`config.mk`:
```
export PLATFORM = ihp-sg13g2
export DESIGN_NAME = round_referee
export DESIGN_NICKNAME = d
export VERILOG_FILES = /design/src/rtl/tron_pkg.sv /design/src/rtl/frame_delay_counter.sv /design/src/rtl/round_referee.sv
export SDC_FILE = /design/constraint.sdc
export NUM_CORES = 1
export LEC_CHECK = 0
export BUFFER_PORTS_ARGS = -buffer_cell sg13g2_buf_2
export CAP_MARGIN = 5
export CORE_MARGIN = 20
export CORE_UTILIZATION = 56
export CTS_CLUSTER_DIAMETER = 60
export DETAILED_ROUTE_END_ITERATION = 7
export PLACE_DENSITY = 0.8
export SYNTH_ARGS = -nofsm -noshare
export SYNTH_HDL_FRONTEND = slang
export SYNTH_HIERARCHICAL = 1
export SYNTH_SLANG_ARGS = --single-unit
```
`constraint.sdc`:
```
create_clock -name Clk -period 1.3 [get_ports Clk]
set_input_delay 0.065 -clock Clk [delete_from_list [all_inputs] [get_ports Clk]]
set_output_delay 0.065 -clock Clk [all_outputs]
set_load 0.005 [all_outputs]
```
`src/rtl/tron_pkg.sv`:
```
// Shared encodings for the game state machine and the round referee.
package tron_pkg;

    // Game state encoding owned by the downstream game state machine.
    typedef enum logic [2:0] {
        GsMenu         = 3'd0,
        GsRoundPaused  = 3'd1,
        GsRoundStarted = 3'd2,
        GsBlueWins     = 3'd3,
        GsRedWins      = 3'd4
    } game_state_t;

    // Outcome of the most recently judged round.
    typedef enum logic [1:0] {
        ResNone = 2'b00,
        ResBlue = 2'b01,
        ResRed  = 2'b10,
        ResDraw = 2'b11
    } round_result_t;

    // Referee FSM states.
    typedef enum logic [2:0] {
        StIdle,
        StPlay,
        StJudge,
        StHold,
        StWaitExit
    } ref_state_t;

endpackage

```
`src/rtl/frame_delay_counter.sv`:
```
// Counts frame ticks after a start pulse; done fires on the END_DELAY_FRAMES-th tick.
module frame_delay_counter #(
    parameter int unsigned END_DELAY_FRAMES = 60
) (
    input  logic Clk,
    input  logic Reset,
    input  logic start,
    input  logic frame_tick,
    output logic done
);

    localparam int unsigned CNT_W = (END_DELAY_FRAMES > 1) ? $clog2(END_DELAY_FRAMES) : 1;
    localparam logic [CNT_W-1:0] LAST = CNT_W'(END_DELAY_FRAMES - 1);

    logic [CNT_W-1:0] count_q;
    logic             running_q;

    assign done = running_q && frame_tick && (count_q == LAST);

    // Start always rearms from zero, so a stale run left by an abort is harmless.
    always_ff @(posedge Clk) begin
        if (Reset) begin
            count_q   <= '0;
            running_q <= 1'b0;
        end else if (start) begin
            count_q   <= '0;
            running_q <= 1'b1;
        end else if (done) begin
            count_q   <= '0;
            running_q <= 1'b0;
        end else if (running_q && frame_tick) begin
            count_q   <= count_q + 1'b1;
        end
    end

endmodule

```
`src/rtl/round_referee.sv`:
```
// Judges each round from crash flags, keeps the match score and drives the
// round-outcome pulses consumed by the game state machine.
module round_referee
    import tron_pkg::*;
#(
    parameter int unsigned WINS_TO_MATCH    = 3,
    parameter int unsigned END_DELAY_FRAMES = 60,
    parameter int unsigned SCORE_W          = 3
) (
    input  logic               Clk,
    input  logic               Reset,
    input  logic [2:0]         Game_State,
    input  logic               frame_tick,
    input  logic               Blue_Crash,
    input  logic               Red_Crash,
    output logic               Reset_Round,
    output logic               Blue_W,
    output logic               Red_W,
    output logic [SCORE_W-1:0] blue_score,
    output logic [SCORE_W-1:0] red_score,
    output logic [1:0]         round_result,
    output logic               freeze
);

    localparam logic [SCORE_W-1:0] WIN = SCORE_W'(WINS_TO_MATCH);

    ref_state_t         state_q, state_d;
    round_result_t      result_q, result_d;
    logic [SCORE_W-1:0] blue_q, blue_d, red_q, red_d;
    logic               blue_lat_q, blue_lat_d, red_lat_q, red_lat_d;
    logic               reset_round_q, reset_round_d;
    logic               blue_w_q, blue_w_d, red_w_q, red_w_d;
    logic               hold_start, hold_done;
    logic               decide, dec_blue, dec_red;
    logic               started;

    assign started = (Game_State == GsRoundStarted);

    frame_delay_counter #(
        .END_DELAY_FRAMES(END_DELAY_FRAMES)
    ) u_hold_counter (
        .Clk       (Clk),
        .Reset     (Reset),
        .start     (hold_start),
        .frame_tick(frame_tick),
        .done      (hold_done)
    );

    // Next-state, round judgement, scoring and pulse generation.
    always_comb begin
        state_d       = state_q;
        result_d      = result_q;
        blue_d        = blue_q;
        red_d         = red_q;
        blue_lat_d    = blue_lat_q;
        red_lat_d     = red_lat_q;
        reset_round_d = 1'b0;
        blue_w_d      = 1'b0;
        red_w_d       = 1'b0;
        hold_start    = 1'b0;
        decide        = 1'b0;
        dec_blue      = 1'b0;
        dec_red       = 1'b0;

        unique case (state_q)
            StIdle: begin
                if (started) begin
                    state_d    = StPlay;
                    result_d   = ResNone;
                    blue_lat_d = 1'b0;
                    red_lat_d  = 1'b0;
                end
            end
            StPlay: begin
                if (!started) begin
                    state_d = StIdle;
                end else if (Blue_Crash || Red_Crash) begin
                    blue_lat_d = Blue_Crash;
                    red_lat_d  = Red_Crash;
                    if (frame_tick) begin
                        decide   = 1'b1;
                        dec_blue = Blue_Crash;
                        dec_red  = Red_Crash;
                    end else begin
                        state_d = StJudge;
                    end
                end
            end
            StJudge: begin
                // Crashes landing within the same frame are treated as simultaneous.
                if (!started) begin
                    state_d = StIdle;
                end else begin
                    blue_lat_d = blue_lat_q | Blue_Crash;
                    red_lat_d  = red_lat_q | Red_Crash;
                    if (frame_tick) begin
                        decide   = 1'b1;
                        dec_blue = blue_lat_q | Blue_Crash;
                        dec_red  = red_lat_q | Red_Crash;
                    end
                end
            end
            StHold: begin
                if (!started) begin
                    state_d = StIdle;
                end else if (hold_done) begin
                    state_d = StWaitExit;
                    if (blue_q == WIN) begin
                        blue_w_d = 1'b1;
                    end else if (red_q == WIN) begin
                        red_w_d = 1'b1;
                    end else begin
                        reset_round_d = 1'b1;
                    end
                end
            end
            StWaitExit: begin
                // Wait for the game state machine to leave Round_Started before rearming.
                if (!started) begin
                    state_d = StIdle;
                end
            end
            default: state_d = StIdle;
        endcase

        if (decide) begin
            state_d    = StHold;
            hold_start = 1'b1;
            if (dec_blue && dec_red) begin
                result_d = ResDraw;
            end else if (dec_blue) begin
                result_d = ResRed;
                red_d    = (red_q == WIN) ? red_q : red_q + 1'b1;
            end else begin
                result_d = ResBlue;
                blue_d   = (blue_q == WIN) ? blue_q : blue_q + 1'b1;
            end
        end

        if (Game_State == GsMenu) begin
            blue_d = '0;
            red_d  = '0;
        end
    end

    // State and output registers.
    always_ff @(posedge Clk) begin
        if (Reset) begin
            state_q       <= StIdle;
            result_q      <= ResNone;
            blue_q        <= '0;
            red_q         <= '0;
            blue_lat_q    <= 1'b0;
            red_lat_q     <= 1'b0;
            reset_round_q <= 1'b0;
            blue_w_q      <= 1'b0;
            red_w_q       <= 1'b0;
        end else begin
            state_q       <= state_d;
            result_q      <= result_d;
            blue_q        <= blue_d;
            red_q         <= red_d;
            blue_lat_q    <= blue_lat_d;
            red_lat_q     <= red_lat_d;
            reset_round_q <= reset_round_d;
            blue_w_q      <= blue_w_d;
            red_w_q       <= red_w_d;
        end
    end

    assign Reset_Round  = reset_round_q;
    assign Blue_W       = blue_w_q;
    assign Red_W        = red_w_q;
    assign blue_score   = blue_q;
    assign red_score    = red_q;
    assign round_result = result_q;
    assign freeze       = (state_q == StHold);

endmodule

```
; ---- Word level (Yosys, flattened, before mapping)
; Index checks and enable logic that the tools add are counted.
[totals]
reg_bits = 23
inputBits = 8
output_inout_bits = 12
word_cells = 113
[op_classes]
n_addsub = 3
n_eq_ne = 21
mux = 46
bitwise_logic = 9
reduce_logical = 22
[op_table]
columns = op, n
row1 = 1-bit 2-to-1 mux, 27
row2 = 3-bit 2-to-1 mux, 7
row3 = 3-bit by 2-bit == test with 1-bit output (second input constant), 5
row4 = 3-bit inequality test (second input constant), 5
row5 = 5-bit AND reduction, 3
row6 = 2-bit 2-to-1 mux, 6
row7 = 4-bit inequality test (second input constant), 3
row8 = 3-bit one-hot mux with 4 select lines, 1
row9 = 2-bit inequality test (second input constant), 5
row10 = 4-bit AND reduction, 2
row11 = 1-bit inverter, 7
row12 = 3-bit by 1-bit adder with 3-bit output (second input constant), 2
row13 = 6-bit by 1-bit adder with 6-bit output (second input constant), 1
row14 = 6-bit == test (second input constant), 1
row15 = 3-bit zero test, 2
row16 = 1-bit one-hot mux with 2 select lines, 3
row17 = 1-bit one-hot mux with 3 select lines, 2
row18 = 2-bit nonzero test, 3
row19 = 2-bit OR reduction, 3
row20 = 5-bit OR reduction, 1
row21 = 4-bit OR reduction, 1
row22 = 3-bit by 1-bit == test with 1-bit output (second input constant), 1
row23 = 3-bit == test (second input constant), 1
row24 = 1-bit logical AND, 3
row25 = other kinds (5), 6

; ---- Longest topological paths before layout
; Gate-level depths: netlist (run 1).
[logic_depth]
ltp_word = 7
mapped_depth = 7
depth_no_buf = 6

; ---- Modules after synthesis
; The synthesis (run 1) kept the hierarchy.
[by_module_without_submodules]
columns = module, n_inst, cells_per_inst, area_per_inst_um2, seq_area_each_um2
row1 = round_referee, 1, 104, 1660.1, 783.8
row2 = frame_delay_counter, 1, 42, 676.8, 342.9

; ---- Worst setup path before layout (run 1)
; Ideal clock, no wire load.
[synth_timing]
path_type = register -> register
from = reg u_hold_counter.running_q
to = reg reset_round_q, in the netlist Reset_Round
setup_ns = 0.120
t_arrival_ns = 1.006
t_required_ns = 1.180
slack_ns = 0.174
stages_incl_launch_ff = 7
n_path_buf = 0
synth_period_minus_slack_ns = 1.126
cell_sequence = dfrbpq_1 nand4_1 nor4_2 nand3_1 nor3_1 nand2_1 nor2_1
[synth_via]
elab_chain_cells = 4
[synth_lines]
columns = item, line_no
row1 = from (decl), frame_delay_counter.sv:16  ; logic running_q;
row2 = from (signal assigned), frame_delay_counter.sv:24  ; running_q <= 1'b0;
row3 = from (signal assigned), frame_delay_counter.sv:27  ; running_q <= 1'b1;
row4 = from (signal assigned), frame_delay_counter.sv:30  ; running_q <= 1'b0;
row5 = 1-bit logical AND (2 in a row), frame_delay_counter.sv:18  ; assign done = running_q && frame_tick && (count_q == LAST);
row6 = net hold_done, round_referee.sv:33  ; logic hold_start, hold_done;
row7 = 1-bit inverter (no source line), --
row8 = 5-bit OR reduction (no source line), --
row9 = to (signal assigned), round_referee.sv:165  ; reset_round_q <= reset_round_d;
row10 = to (decl), round_referee.sv:31  ; logic reset_round_q, reset_round_d;
; The timed path passes the listed nets, and every way through them passes these cells.
; A chain may end at the register's enable or synchronous reset.

; ---- Final worst setup path (run 1)
[layout_timing]
from = reg state_q[0]
to = reg red_q[1], in the netlist red_score[1]
[layout_via]
elab_chain_cells = 5
elab_cells_between_ends = 8
cone_classes = 2 x eq/ne / 3 x mux / 1 x bitwise / 2 x reduce/logical
[layout_lines]
columns = item, line_no
row1 = from (decl), round_referee.sv:27  ; ref_state_t state_q, state_d;
row2 = from (signal assigned), round_referee.sv:149  ; state_q <= StIdle;
row3 = from (signal assigned), round_referee.sv:159  ; state_q <= state_d;
row4 = 3-bit by 2-bit == test with 1-bit output / 3-bit by 1-bit == test with 1-bit output (equally long branches), round_referee.sv:65  ; unique case (state_q)
row5 = 1-bit one-hot mux with 2 select lines, round_referee.sv:65
row6 = 1-bit logical AND, round_referee.sv:129  ; if (dec_blue && dec_red) begin
row7 = 1-bit inverter (no source line), --
row8 = 4-bit AND reduction (no source line) (*), --
row9 = to (signal assigned), round_referee.sv:162  ; red_q <= red_d;
row10 = to (decl), round_referee.sv:29  ; logic [SCORE_W-1:0] blue_q, blue_d, red_q, red_d;
; Mark *: on every way between the ends. The rest lies on a longest branch, timed or not.

==> results of run 1 <==
==> cells in the final DEF, fill, tap and decap left out <==
cell             count
sg13g2_nor2b_1      10
sg13g2_or2_1         2
sg13g2_a21oi_1       8
sg13g2_nand2_1      10
sg13g2_tiehi        23
sg13g2_a22oi_1       2
sg13g2_and4_1        3
sg13g2_buf_1         9
sg13g2_nor2_2        1
sg13g2_nand4_1       4
sg13g2_a21o_1        5
sg13g2_nor4_2        2
sg13g2_o21ai_1      10
sg13g2_a21oi_2       2
sg13g2_dfrbpq_1     23
sg13g2_buf_2        24
sg13g2_nor2_1       14
sg13g2_xor2_1        3
sg13g2_mux2_1        1
sg13g2_nor2b_2       1
sg13g2_nor4_1        3
sg13g2_a221oi_1      1
sg13g2_xnor2_1       1
sg13g2_nand3b_1      2
sg13g2_inv_1         7
sg13g2_nor3_2        1
sg13g2_nand2b_1      6
sg13g2_nand3_1       6
sg13g2_and2_1        2
sg13g2_nor3_1        8
sg13g2_and3_1        3
==> logic make-up after synthesis <==
kind of cell	after synthesis	share of synthesized area [%]
xor gates and xnor gates	4	2.48
buffers and inverters	10	3.34
other	2	0.621
and+or+nand+nor	78	32.1
DFF	23	48.2
muxes	1	0.776
AOI/OAI and AO/OA	28	12.5
==> flip-flops by register name (all words and copies together) (netlist names) <==
signal and count:
state_q 3, round_result 2, u_hold_counter/count_q 6, Blue_W 1, Red_W 1, Reset_Round 1, blue_lat_q 1, red_score 3
u_hold_counter/running_q 1, red_lat_q 1, blue_score 3
==> power by group <==
| group | switching [W] | internal, W |
|---|---|---|
| clock | 0.000136 | 0.0000791 |
| combinational | 0.0000365 | 0.0000185 |
| sequential | 0.00000128 | 0.000951 |
==> layout make-up <==
type / instances / area (um^2) / share of cell area (%)
Sequential cell: 23 / 1130 / 41.2
Multi-Input combinational cell: 111 / 1120 / 40.9
Timing Repair Buffer: 28 / 238 / 8.70
Tie cell: 23 / 167 / 6.11
Clock buffer: 5 / 45.4 / 1.66
Inverter: 6 / 32.7 / 1.20
Clock inverter: 1 / 5.44 / 0.199
==> per-stage QoR <==
| stage | setup slack, ps | area [um^2] |
|---|---|---|
| floorplan | 174 | 2490 |
| global placement | 196 | 2670 |
| detailed placement | 135 | 2670 |
| CTS | 124 | 2720 |
| global route | 7.71 | 2730 |
| finish | 139 | 2730 |
==> critical path: stages (launching register included) <==
cell             delay [ps]
sg13g2_dfrbpq_1         270
sg13g2_xor2_1           140
sg13g2_nand4_1          190
sg13g2_nor3_2           210
sg13g2_and4_1           210
sg13g2_nor3_1            30
==> worst max-delay path by stage <==
stage                              end  slack (ps)  depth (start not counted)
after floorplan            Reset_Round         170                          6
after global placement     Reset_Round         200                          6
after detailed placement         Red_W         140                          6
after CTS                        Red_W         120                          6
after global routing             Red_W           8                          6
final                     red_score[1]         140                          5
==> metal layers <==
| layer | track usage [%] | routed length, um |
|---|---|---|
| Metal2 | 15.4 | 2290 |
| Metal3 | 8.00 | 1690 |
| Metal4 | 0 | 99 |
| Metal5 | 0 | 0 |
==> summary.txt, run 1 <==
Worst setup path
  – Arrival time of data at the critical path endpoint: 1240 ps
  – Highest net fanout along the worst path: 7
  – Endpoint of the most critical register-to-register path: red_score[1]
  – Worst EP required: 1380 ps
  – Startpoint-to-endpoint class of the critical path: flip-flop to flip-flop
  – First element of the critical path: state_q[0]
  – R2R cell count: 5
  – Worst reg2reg startpoint: state_q[0]
  – Kind of end point of the critical path: flip-flop
  – CP Launch Type: flip-flop
  – Register-to-register setup slack: 140 ps

Clock tree
  – Sinks on the clock net: 23
  – Hold Buf Count CTS: 0
  – Number of buffers inserted during clock tree synthesis: 5
  – Buffer type at the clock tree root: sg13g2_buf_2
  – TritonCTS clock tree: done
  – Largest buffer count on any clock path: 2
  – # H-tree levels: 2
  – Post-CTS setup-driven buffer insertion count: 0
  – Clock transition at path regs: 60 ps
  – Latest clock arrival within the worst-skew pair: 200 ps
  – Number of gates resized after CTS: 0

Global routing
  – Pin count of the biggest net entering global routing: 9
  – Number of antenna violations at the first check in global routing: 0
  – Remaining global-route overflow: 0
  – Global-route wire length before repair: 6670 um
  – Total GRT Usage: 5.59%
  – Vias in the first global route: 1135

Route
  – Final antenna-violating net count: 0
  – Mean number of vias per cell: 5.88
  – Wire per inst: 20.7 um
  – Detailed router's first-iteration violation count: 66
  – Vias: 1159
  – Number of iterations in the first detailed-routing pass: 4
  – DRT Wirelength: 4080 um
  – Remaining DRCs: 0

STA
  – Highest achievable clock rate: 861 MHz
  – Setup Viol. Count Final: 0
  – Tightest hold margin: 49.2 ps
  – Final clock skew: 4.63 ps
  – Sum of negative setup slack: 0 ps
  – Tightest Pin Transition: 229 ps
  – Final min period: 1160 ps
  – Final hold violation count: 0
  – Number of max-fanout violations in the final report: 0
  – Max-slew violation total from the final report: 0
  – Final worst-path cycle share: 89.3%
  – Slew margin rel.: 90.9%
  – Setup repair after global routing missed its margin: false

Floorplan
  – Initial Utilization: 60.1%
  – Height of the chip: 105 um
  – Ports placed on the boundary: 20
  – Core region area: 3890 um^2
  – Die Footprint: 10900 um^2
  – Site Rows: 16
  – Horiz. Die Dim: 105 um
  – Number of tapcells: 0

Placement
  – GPL Wtd Cong: 0.488
  – Placed cell count: 189
  – Detailed placer's ending HPWL: 3200 um
  – Number of port buffers: 19

Pwr
  – Power per unit of standard cell area: 447 nW/um^2
  – VDD IR-drop max: 4420 uV
  – Leak: 81.2 nW
  – Total power draw: 0.00122 W

Layout
  – # fillers: 197
  – Number of standard cells in the final layout excluding fillers: 197
  – Nets: 206
  – Utilization of the core after routing: 70.2%
  – Number of antenna repair diodes: 0
  – Share of cells above drive strength 1: 15.7%
  – Syn-to-layout area delta: 16.9%

Logic synthesis
  – Post-Syn Area: 2340 um^2
  – Portion of the post-synthesis area used by sequential elements: 48.2%
  – Commonest cells in the netlist: 23 x sg13g2_dfrbpq_1, 14 x sg13g2_nor2_1, 10 x sg13g2_nand2_1, 10 x sg13g2_nor2b_1, 10 x sg13g2_o21ai_1
  – Synthesized flop and latch total: 23
  – Top-count cell post-synth: sg13g2_dfrbpq_1
  – Post-Syn Area per Cell: 16.0 um^2
  – Top cells by area, synth: sg13g2_dfrbpq_1 48%, sg13g2_nor2_1 4.3%, sg13g2_nor2b_1 3.9%, sg13g2_o21ai_1 3.9%, sg13g2_a21oi_1 3.1%
  – Top_reg_cell synth: sg13g2_dfrbpq_1
  – Distinct cell type count of the synthesized netlist: 31
  – Cell taking the most area after synthesis: sg13g2_dfrbpq_1
  – Post-Syn Instances: 146
  – Proportion of netlist area held by the largest area contributor: 48.2%
  – Number of warnings issued by yosys: 4

Hold path
  – Sink of the worst hold path: state_q[2]
  – Hold path cells: 3
  – Worst min path class: primary input to flip-flop
  – Source of the worst hold timing path: Game_State[1]

Job
  – MaxCap Viol Count: 0

Outcome
  – Run status: finished, final reports clean
No activity file was read; power rests on OpenSTA's default activity.
==> run 2, diff against run 1 <==
--- a/config.mk
+++ b/config.mk
@@ -5,13 +5,14 @@
 export SDC_FILE = /design/constraint.sdc
 export NUM_CORES = 1
 export LEC_CHECK = 0
+export ABC_AREA = 1
 export BUFFER_PORTS_ARGS = -buffer_cell sg13g2_buf_2
 export CAP_MARGIN = 5
 export CORE_MARGIN = 20
-export CORE_UTILIZATION = 56
+export CORE_UTILIZATION = 57
 export CTS_CLUSTER_DIAMETER = 60
 export DETAILED_ROUTE_END_ITERATION = 7
-export PLACE_DENSITY = 0.8
+export PLACE_DENSITY = 0.81
 export SYNTH_ARGS = -nofsm -noshare
 export SYNTH_HDL_FRONTEND = slang
 export SYNTH_HIERARCHICAL = 1
==> summary.txt, run 2 <==
Floorplan
  – Number of tapcells: 0 (unchanged)
  – Height of the chip: 105 um (about the same)
  – Die Footprint: 10900 um^2 (about the same)
  – Ports placed on the boundary: 20 (unchanged)
  – Horiz. Die Dim: 105 um (about the same)
  – Initial Utilization: 61.2% (+1.1 points)
  – Site Rows: 16 (unchanged)
  – Core region area: 3890 um^2 (unchanged)

Global routing
  – Remaining global-route overflow: 0 (unchanged)
  – Global-route wire length before repair: 6840 um (+2.5%)
  – Vias in the first global route: 1165 (+2.6%)
  – Total GRT Usage: 5.73% (+0.15 points)
  – Number of antenna violations at the first check in global routing: 0 (unchanged)
  – Pin count of the biggest net entering global routing: 8 (-1)

Pwr
  – Net Sw Power: 0.000214 W (+23%)
  – Power per unit of standard cell area: 459 nW/um^2 (+2.6%)
  – Internal portion of total power: 0.00107 W (+2.2%)
  – Switching Fraction: 16.6% (+2.4 points)
  – Share of total power in the clock network: 17.0% (-0.6 points)
  – Part of the total power dissipated in combinational logic: 7.6% (+3.1 points)
  – VDD IR-drop max: 4780 uV (+8.3%)
  – Leak: 78.5 nW (-3.3%)
  – Sequential share of power: 75.3% (-2.6 points)

Placement
  – Cell area reported after detailed placement: 2700 um^2 (+1.1%)
  – Number of port buffers: 19 (unchanged)
  – Placed cell count: 217 (+15%)
  – Detailed placer's ending HPWL: 3470 um (+8.6%)
  – GPL Wtd Cong: 0.489 (about the same)

STA
  – Final clock skew: 4.79 ps (+0.158 ps)
  – Highest achievable clock rate: 833 MHz (-3.3%)
  – Tightest hold margin: 179 ps (+130 ps)
  – Max-slew violation total from the final report: 0 (unchanged)
  – Number of max-fanout violations in the final report: 0 (unchanged)
  – Final worst-path cycle share: 92.3% (+3.0 points)
  – Sum of negative setup slack: 0 ps (unchanged)
  – Final hold violation count: 0 (unchanged)
  – Tightest Pin Transition: 297 ps (+68.3 ps)
  – Setup Viol. Count Final: 0 (unchanged)
  – Final min period: 1200 ps (+39.3 ps)
  – Slew margin rel.: 88.1% (-2.7 points)
  – Setup repair after global routing missed its margin: true

Route
  – Number of iterations in the first detailed-routing pass: 4 (unchanged)
  – Final antenna-violating net count: 0 (unchanged)
  – Detailed router's first-iteration violation count: 124 (+88%)
  – Routed wl Metal4: 380 um (+280%)
  – Vias: 1260 (+8.7%)
  – Length of routed wiring on Metal2: 2380 um (+3.7%)
  – Mean number of vias per cell: 5.55 (-5.7%)
  – Wire length on Metal3: 1470 um (-13%)
  – Uppermost routed layer: Metal4
  – Wire per inst: 18.6 um (-10%)
  – Remaining DRCs: 0 (unchanged)
  – DRT Wirelength: 4230 um (+3.6%)

Layout
  – Utilization of the core after routing: 72.0% (+1.8 points)
  – Largest reg by FF count: u_hold_counter/count_q
  – Largest register FFs: 6 (unchanged)
  – Number of standard cells in the final layout excluding fillers: 227 (+15%)
  – Most common cell after layout, fill and taps aside: sg13g2_nand2_1
  – # fillers: 197 (unchanged)
  – Nets: 236 (+15%)
  – Final cell area excluding filler cells: 2800 um^2 (+2.5%)
  – Number of antenna repair diodes: 0 (unchanged)
  – Share of cells above drive strength 1: 18.1% (+2.3 points)
  – Syn-to-layout area delta: 17.7%
  – Highest-count cells in the layout ignoring fill and taps: 31 x sg13g2_nand2_1, 26 x sg13g2_inv_1, 25 x sg13g2_nor2_1, 24 x sg13g2_buf_2, 23 x sg13g2_tiehi

Logic synthesis
  – Top_reg_cell synth: sg13g2_dfrbpq_1
  – Post-Syn Instances: 176 (+21%)
  – Synthesized flop and latch total: 23 (unchanged)
  – Top cells by area, synth: sg13g2_dfrbpq_1 47%, sg13g2_nand2_1 9.8%, sg13g2_nor2_1 7.9%, sg13g2_a21oi_1 6.1%, sg13g2_inv_1 5.7%
  – Post-Syn Area: 2380 um^2 (+1.9%)
  – Top-count cell post-synth: sg13g2_nand2_1
  – Proportion of netlist area held by the largest area contributor: 47.3% (-0.88 points)
  – Commonest cells in the netlist: 32 x sg13g2_nand2_1, 26 x sg13g2_nor2_1, 25 x sg13g2_inv_1, 23 x sg13g2_dfrbpq_1, 16 x sg13g2_a21oi_1
  – Cell taking the most area after synthesis: sg13g2_dfrbpq_1
  – Distinct cell type count of the synthesized netlist: 22 (-29%)
  – Post-Syn Area per Cell: 13.5 um^2 (-15%)
  – Portion of the post-synthesis area used by sequential elements: 47.3% (-0.88 points)
  – Number of warnings issued by yosys: 4 (unchanged)

Clock tree
  – Buffer type at the clock tree root: sg13g2_buf_2
  – Clock transition at path regs: 70 ps (about the same)
  – Largest buffer count on any clock path: 2 (unchanged)
  – # H-tree levels: 2 (unchanged)
  – Number of buffers inserted during clock tree synthesis: 5 (unchanged)
  – TritonCTS clock tree: done
  – Latest clock arrival within the worst-skew pair: 190 ps (about the same)
  – Sinks on the clock net: 23 (unchanged)

Job
  – MaxCap Viol Count: 0 (unchanged)

Worst setup path
  – Worst EP required: 1370 ps (about the same)
  – CP Launch Type: flip-flop
  – Arrival time of data at the critical path endpoint: 1270 ps (+30 ps)
  – Highest net fanout along the worst path: 7 (unchanged)
  – Startpoint-to-endpoint class of the critical path: flip-flop to flip-flop
  – Kind of end point of the critical path: flip-flop

Outcome
  – Run status: finished, final reports clean

Hold path
  – Worst min path class: primary input to flip-flop
[run 2: routing by layer]
layer | vias to the layer above | global-route usage, %
Metal1 | 654 | -
Metal5 | - | 0
Metal3 | 71 | 7.13
Metal2 | 535 | 17.2
Metal4 | 0 | 0
[run 2: cell type report]
class	instances	area (um^2)	share of cell area [%]
flip-flops and latches	23	1130	40.3
multi-input cells	124	1090	38.7
repair buffers	25	225	8.03
tie cells	23	167	5.96
inverters	26	143	5.12
clock buffers	5	45.4	1.62
clock inverters	1	5.44	0.194
[run 2: worst max-delay path, stage by stage (launching register included)]
cell	delay (ps)
sg13g2_dfrbpq_2	240
sg13g2_nand2_1	90
sg13g2_nand2_1	90
sg13g2_nor2_1	120
sg13g2_nand2_2	90
sg13g2_nor2b_2	140
sg13g2_inv_1	80
sg13g2_nand2b_1	60
sg13g2_a21oi_2	40
sg13g2_inv_1	80
sg13g2_nor3_1	50
[run 2: final timing paths]
check | start | end | slack, ps | cells past startpoint
max | state_q[1] | u_hold_counter/count_q[2] | 100 | 10
min | Game_State[1] | red_score[0] | 180 | 5
max reg2reg | state_q[1] | u_hold_counter/count_q[2] | 100 | 10
min reg2reg | red_score[2] | Red_W | 300 | 1
[run 2: cell families (layout without fill, tap and decap cells)]
family                    count (synthesis)  count (layout)  share of synthesized area [%]
buffers and inverters                    27              57                           7.01
and+or+nand+nor                         101             101                           35.5
xor gates and xnor gates                  3               3                           1.83
other                                     2              23                          0.610
AOI/OAI and AO/OA                        20              20                           7.70
DFF                                      23              23                           47.3
[run 2: timing repair]
action,4_1_cts,5_1_grt
hold endpoints to repair,1,0
hold buffers,1,0
setup endpoints to repair,0,5
setup buffers,0,3
gates resized for setup,0,5
[run 2: per-stage QoR]
step                worst slack [ps]  power [W]
detailed placement              91.7    0.00107
CTS                             64.9    0.00129
floorplan                        302    0.00104
global placement                 165    0.00107
global route                   -5.04    0.00133
finish                          99.8    0.00129
[run 2: power groups by stage]
stage,registers (W),logic (W),clock network [W]
after global routing,0.000965,0.000109,0.000251
final,0.000968,0.0000983,0.000219
after floorplan,0.000983,0.0000617,0
after CTS,0.000965,0.0000923,0.000231
after global placement,0.000983,0.0000850,0
after detailed placement,0.000984,0.0000902,0
==> run 3, diff against run 2 <==
--- a/config.mk
+++ b/config.mk
@@ -5,14 +5,13 @@
 export SDC_FILE = /design/constraint.sdc
 export NUM_CORES = 1
 export LEC_CHECK = 0
-export ABC_AREA = 1
 export BUFFER_PORTS_ARGS = -buffer_cell sg13g2_buf_2
 export CAP_MARGIN = 5
-export CORE_MARGIN = 20
-export CORE_UTILIZATION = 57
+export CORE_AREA = 20 20 83 86
 export CTS_CLUSTER_DIAMETER = 60
 export DETAILED_ROUTE_END_ITERATION = 7
-export PLACE_DENSITY = 0.81
+export DIE_AREA = 0 0 103 106
+export PLACE_DENSITY = 0.85
 export SYNTH_ARGS = -nofsm -noshare
 export SYNTH_HDL_FRONTEND = slang
 export SYNTH_HIERARCHICAL = 1
==> constraint.sdc (replaced) <==
create_clock -name Clk -period 1.5 [get_ports Clk]
set_input_delay 0.075 -clock Clk [delete_from_list [all_inputs] [get_ports Clk]]
set_output_delay 0.075 -clock Clk [all_outputs]
set_load 0.005 [all_outputs]
==> summary.txt, run 3 (synthesis results as in run 1) <==
Outcome
  – Run status: finished, final reports clean

Pwr
  – Part of the total power dissipated in combinational logic: 4.4% (-3.2 points)
  – VDD IR-drop max: 2440 uV (-49%)
  – Sequential share of power: 76.8% (+1.5 points)
  – Internal portion of total power: 0.000907 W (-15%)
  – Switching Fraction: 15.4% (-1.3 points)
  – Power per unit of standard cell area: 395 nW/um^2 (-14%)
  – Share of total power in the clock network: 18.8% (+1.8 points)
  – Net Sw Power: 0.000165 W (-23%)
  – Leak: 75.0 nW (-4.5%)

Worst setup path
  – First element of the critical path: u_hold_counter/running_q
  – CP Launch Type: flip-flop
  – Highest net fanout along the worst path: 5 (-2)
  – Crit path capture: Reset_Round
  – Worst reg2reg startpoint: u_hold_counter/running_q
  – Register-to-register setup slack: 260 ps (+160 ps)
  – Endpoint of the most critical register-to-register path: Reset_Round
  – Kind of end point of the critical path: flip-flop
  – Worst EP required: 1580 ps (+210 ps)
  – R2R cell count: 6 (-4)
  – Arrival time of data at the critical path endpoint: 1320 ps (+50 ps)
  – Startpoint-to-endpoint class of the critical path: flip-flop to flip-flop

Route
  – Detailed router's first-iteration violation count: 114 (-8.1%)
  – Remaining DRCs: 0 (unchanged)
  – Routed wl Metal4: 183 um (-52%)
  – Number of iterations in the first detailed-routing pass: 4 (unchanged)
  – Mean number of vias per cell: 5.89 (+6.1%)
  – Wire length on Metal3: 1560 um (+6.2%)
  – Vias: 1143 (-9.3%)
  – Wire per inst: 21.5 um (+15%)
  – Final antenna-violating net count: 0 (unchanged)
  – Length of routed wiring on Metal2: 2420 um (+1.8%)
  – DRT Wirelength: 4170 um (-1.5%)

Floorplan
  – Number of tapcells: 0 (unchanged)
  – Core region area: 3770 um^2 (-3.0%)
  – Die Footprint: 10900 um^2 (-0.26%)
  – Horiz. Die Dim: 103 um (-1.6%)
  – Ports placed on the boundary: 20 (unchanged)
  – Site Rows: 16 (unchanged)
  – Height of the chip: 106 um (+1.3%)
  – Initial Utilization: 61.9% (+0.73 points)

Layout
  – Number of antenna repair diodes: 0 (unchanged)
  – Highest-count cells in the layout ignoring fill and taps: 24 x sg13g2_buf_2, 23 x sg13g2_dfrbpq_1, 23 x sg13g2_tiehi, 14 x sg13g2_nor2_1
  – Largest register FFs: 6 (unchanged)
  – Largest reg by FF count: u_hold_counter/count_q
  – Syn-to-layout area delta: 16.0%
  – # fillers: 189 (-4.1%)
  – Nets: 203 (-14%)
  – Most common cell after layout, fill and taps aside: sg13g2_buf_2
  – Share of cells above drive strength 1: 16.0% (-2.1 points)

STA
  – Final clock skew: 10.5 ps (+5.75 ps)
  – Highest achievable clock rate: 805 MHz (-3.4%)
  – Final worst-path cycle share: 82.8% (-9.5 points)
  – Final min period: 1240 ps (+42.6 ps)
  – Number of max-fanout violations in the final report: 0 (unchanged)
  – Max-slew violation total from the final report: 0 (unchanged)
  – Final hold violation count: 0 (unchanged)
  – Slew margin rel.: 91.6% (+3.5 points)
  – Worst setup margin: 257 ps (+157 ps)
  – Sum of negative setup slack: 0 ps (unchanged)
  – Tightest Pin Transition: 210 ps (-87.6 ps)
  – Setup repair after global routing missed its margin: false
  – Setup Viol. Count Final: 0 (unchanged)

Job
  – MaxCap Viol Count: 0 (unchanged)

Clock tree
  – Buffer type at the clock tree root: sg13g2_buf_2
  – Post-CTS setup-driven buffer insertion count: 0 (unchanged)
  – Clock transition at path regs: 70 ps (about the same)
  – Hold Buf Count CTS: 0 (-1)
  – TritonCTS clock tree: done
  – Number of buffers inserted during clock tree synthesis: 5 (unchanged)
  – Sinks on the clock net: 23 (unchanged)
  – Number of gates resized after CTS: 0 (unchanged)
  – Largest buffer count on any clock path: 2 (unchanged)
  – Latest clock arrival within the worst-skew pair: 210 ps (+20 ps)
  – # H-tree levels: 2 (unchanged)

Global routing
  – Global-route wire length before repair: 6690 um (-2.2%)
  – Vias in the first global route: 1104 (-5.2%)
  – Pin count of the biggest net entering global routing: 9 (+1)
  – Remaining global-route overflow: 0 (unchanged)
  – Total GRT Usage: 5.59% (-0.15 points)
  – Number of antenna violations at the first check in global routing: 0 (unchanged)

Placement
  – Post-Place Setup Slack: 311 ps (+220 ps)
  – GPL Wtd Cong: 0.500 (+2.4%)
  – Number of port buffers: 19 (unchanged)
  – Detailed placer's ending HPWL: 3340 um (-3.8%)

Hold path
  – Worst min path class: primary input to flip-flop
[run 3: cell count changes in the layout (fill, tap and decap cells not counted), sizes merged, moves of 4 or more]
cell / change
nand2: -26
a21o: +5
nor2b: +4
nor2: -15
inv: -20
a21oi: -6
nor3: -4
nor4: +4
o21ai: +7
[run 3: metrics by stage]
step           instances  hold slack [ps]  power, W  cell area, um^2  utilization (%)
5_1_grt              194             30.5   0.00110             2710             71.8
6_report             194             37.1   0.00107             2710             71.8
4_1_cts              194             33.3   0.00107             2710             71.8
2_1_floorplan        167              176  0.000871             2490                -
3_3_place_gp         188              262  0.000884             2660             70.5
3_5_place_dp         188              260  0.000886             2660             70.5
[run 3: cell type report]
class | instances | area, um^2 | area share (%)
clock buffer | 5 | 45.4 | 1.67
clock inverter | 1 | 5.44 | 0.201
inverter | 6 | 32.7 | 1.20
multi-input combinational | 111 | 1120 | 41.2
sequential | 23 | 1130 | 41.6
tie | 23 | 167 | 6.16
timing repair buffer | 25 | 216 | 7.97
[run 3: worst max-delay path: stages (launching register included)]
cell and delay (ps):
sg13g2_dfrbpq_1 240, sg13g2_nand4_1 180, sg13g2_nor4_2 200, sg13g2_nand3_1 160
sg13g2_nor3_1 160, sg13g2_nand2_1 110, sg13g2_nor2_1 70
[run 3: layer usage]
metal	vias to the layer above	global-route usage (%)	share of wire, %
Metal1	599	-	-
Metal2	506	16.5	58
Metal3	38	7.31	37
Metal4	0	0	4.4
Metal5	-	0	0
[run 3: worst min-delay path by stage]
stage	endpoint	cells after the start	startpoint
global route	blue_lat_q	2	Reset
detailed placement	blue_lat_q	2	Reset
floorplan	state_q[2]	2	Game_State[1]
global placement	blue_lat_q	2	Reset
finish	blue_lat_q	2	Reset
CTS	blue_lat_q	2	Reset
[run 3: power by group through the flow]
stage / Clock, W / Sequential (W) / Combinational [W]
2_1_floorplan: 0 / 0.000840 / 0.0000304
3_3_place_gp: 0 / 0.000840 / 0.0000439
3_5_place_dp: 0 / 0.000840 / 0.0000456
4_1_cts: 0.000204 / 0.000823 / 0.0000458
5_1_grt: 0.000227 / 0.000821 / 0.0000535
6_report: 0.000201 / 0.000823 / 0.0000476
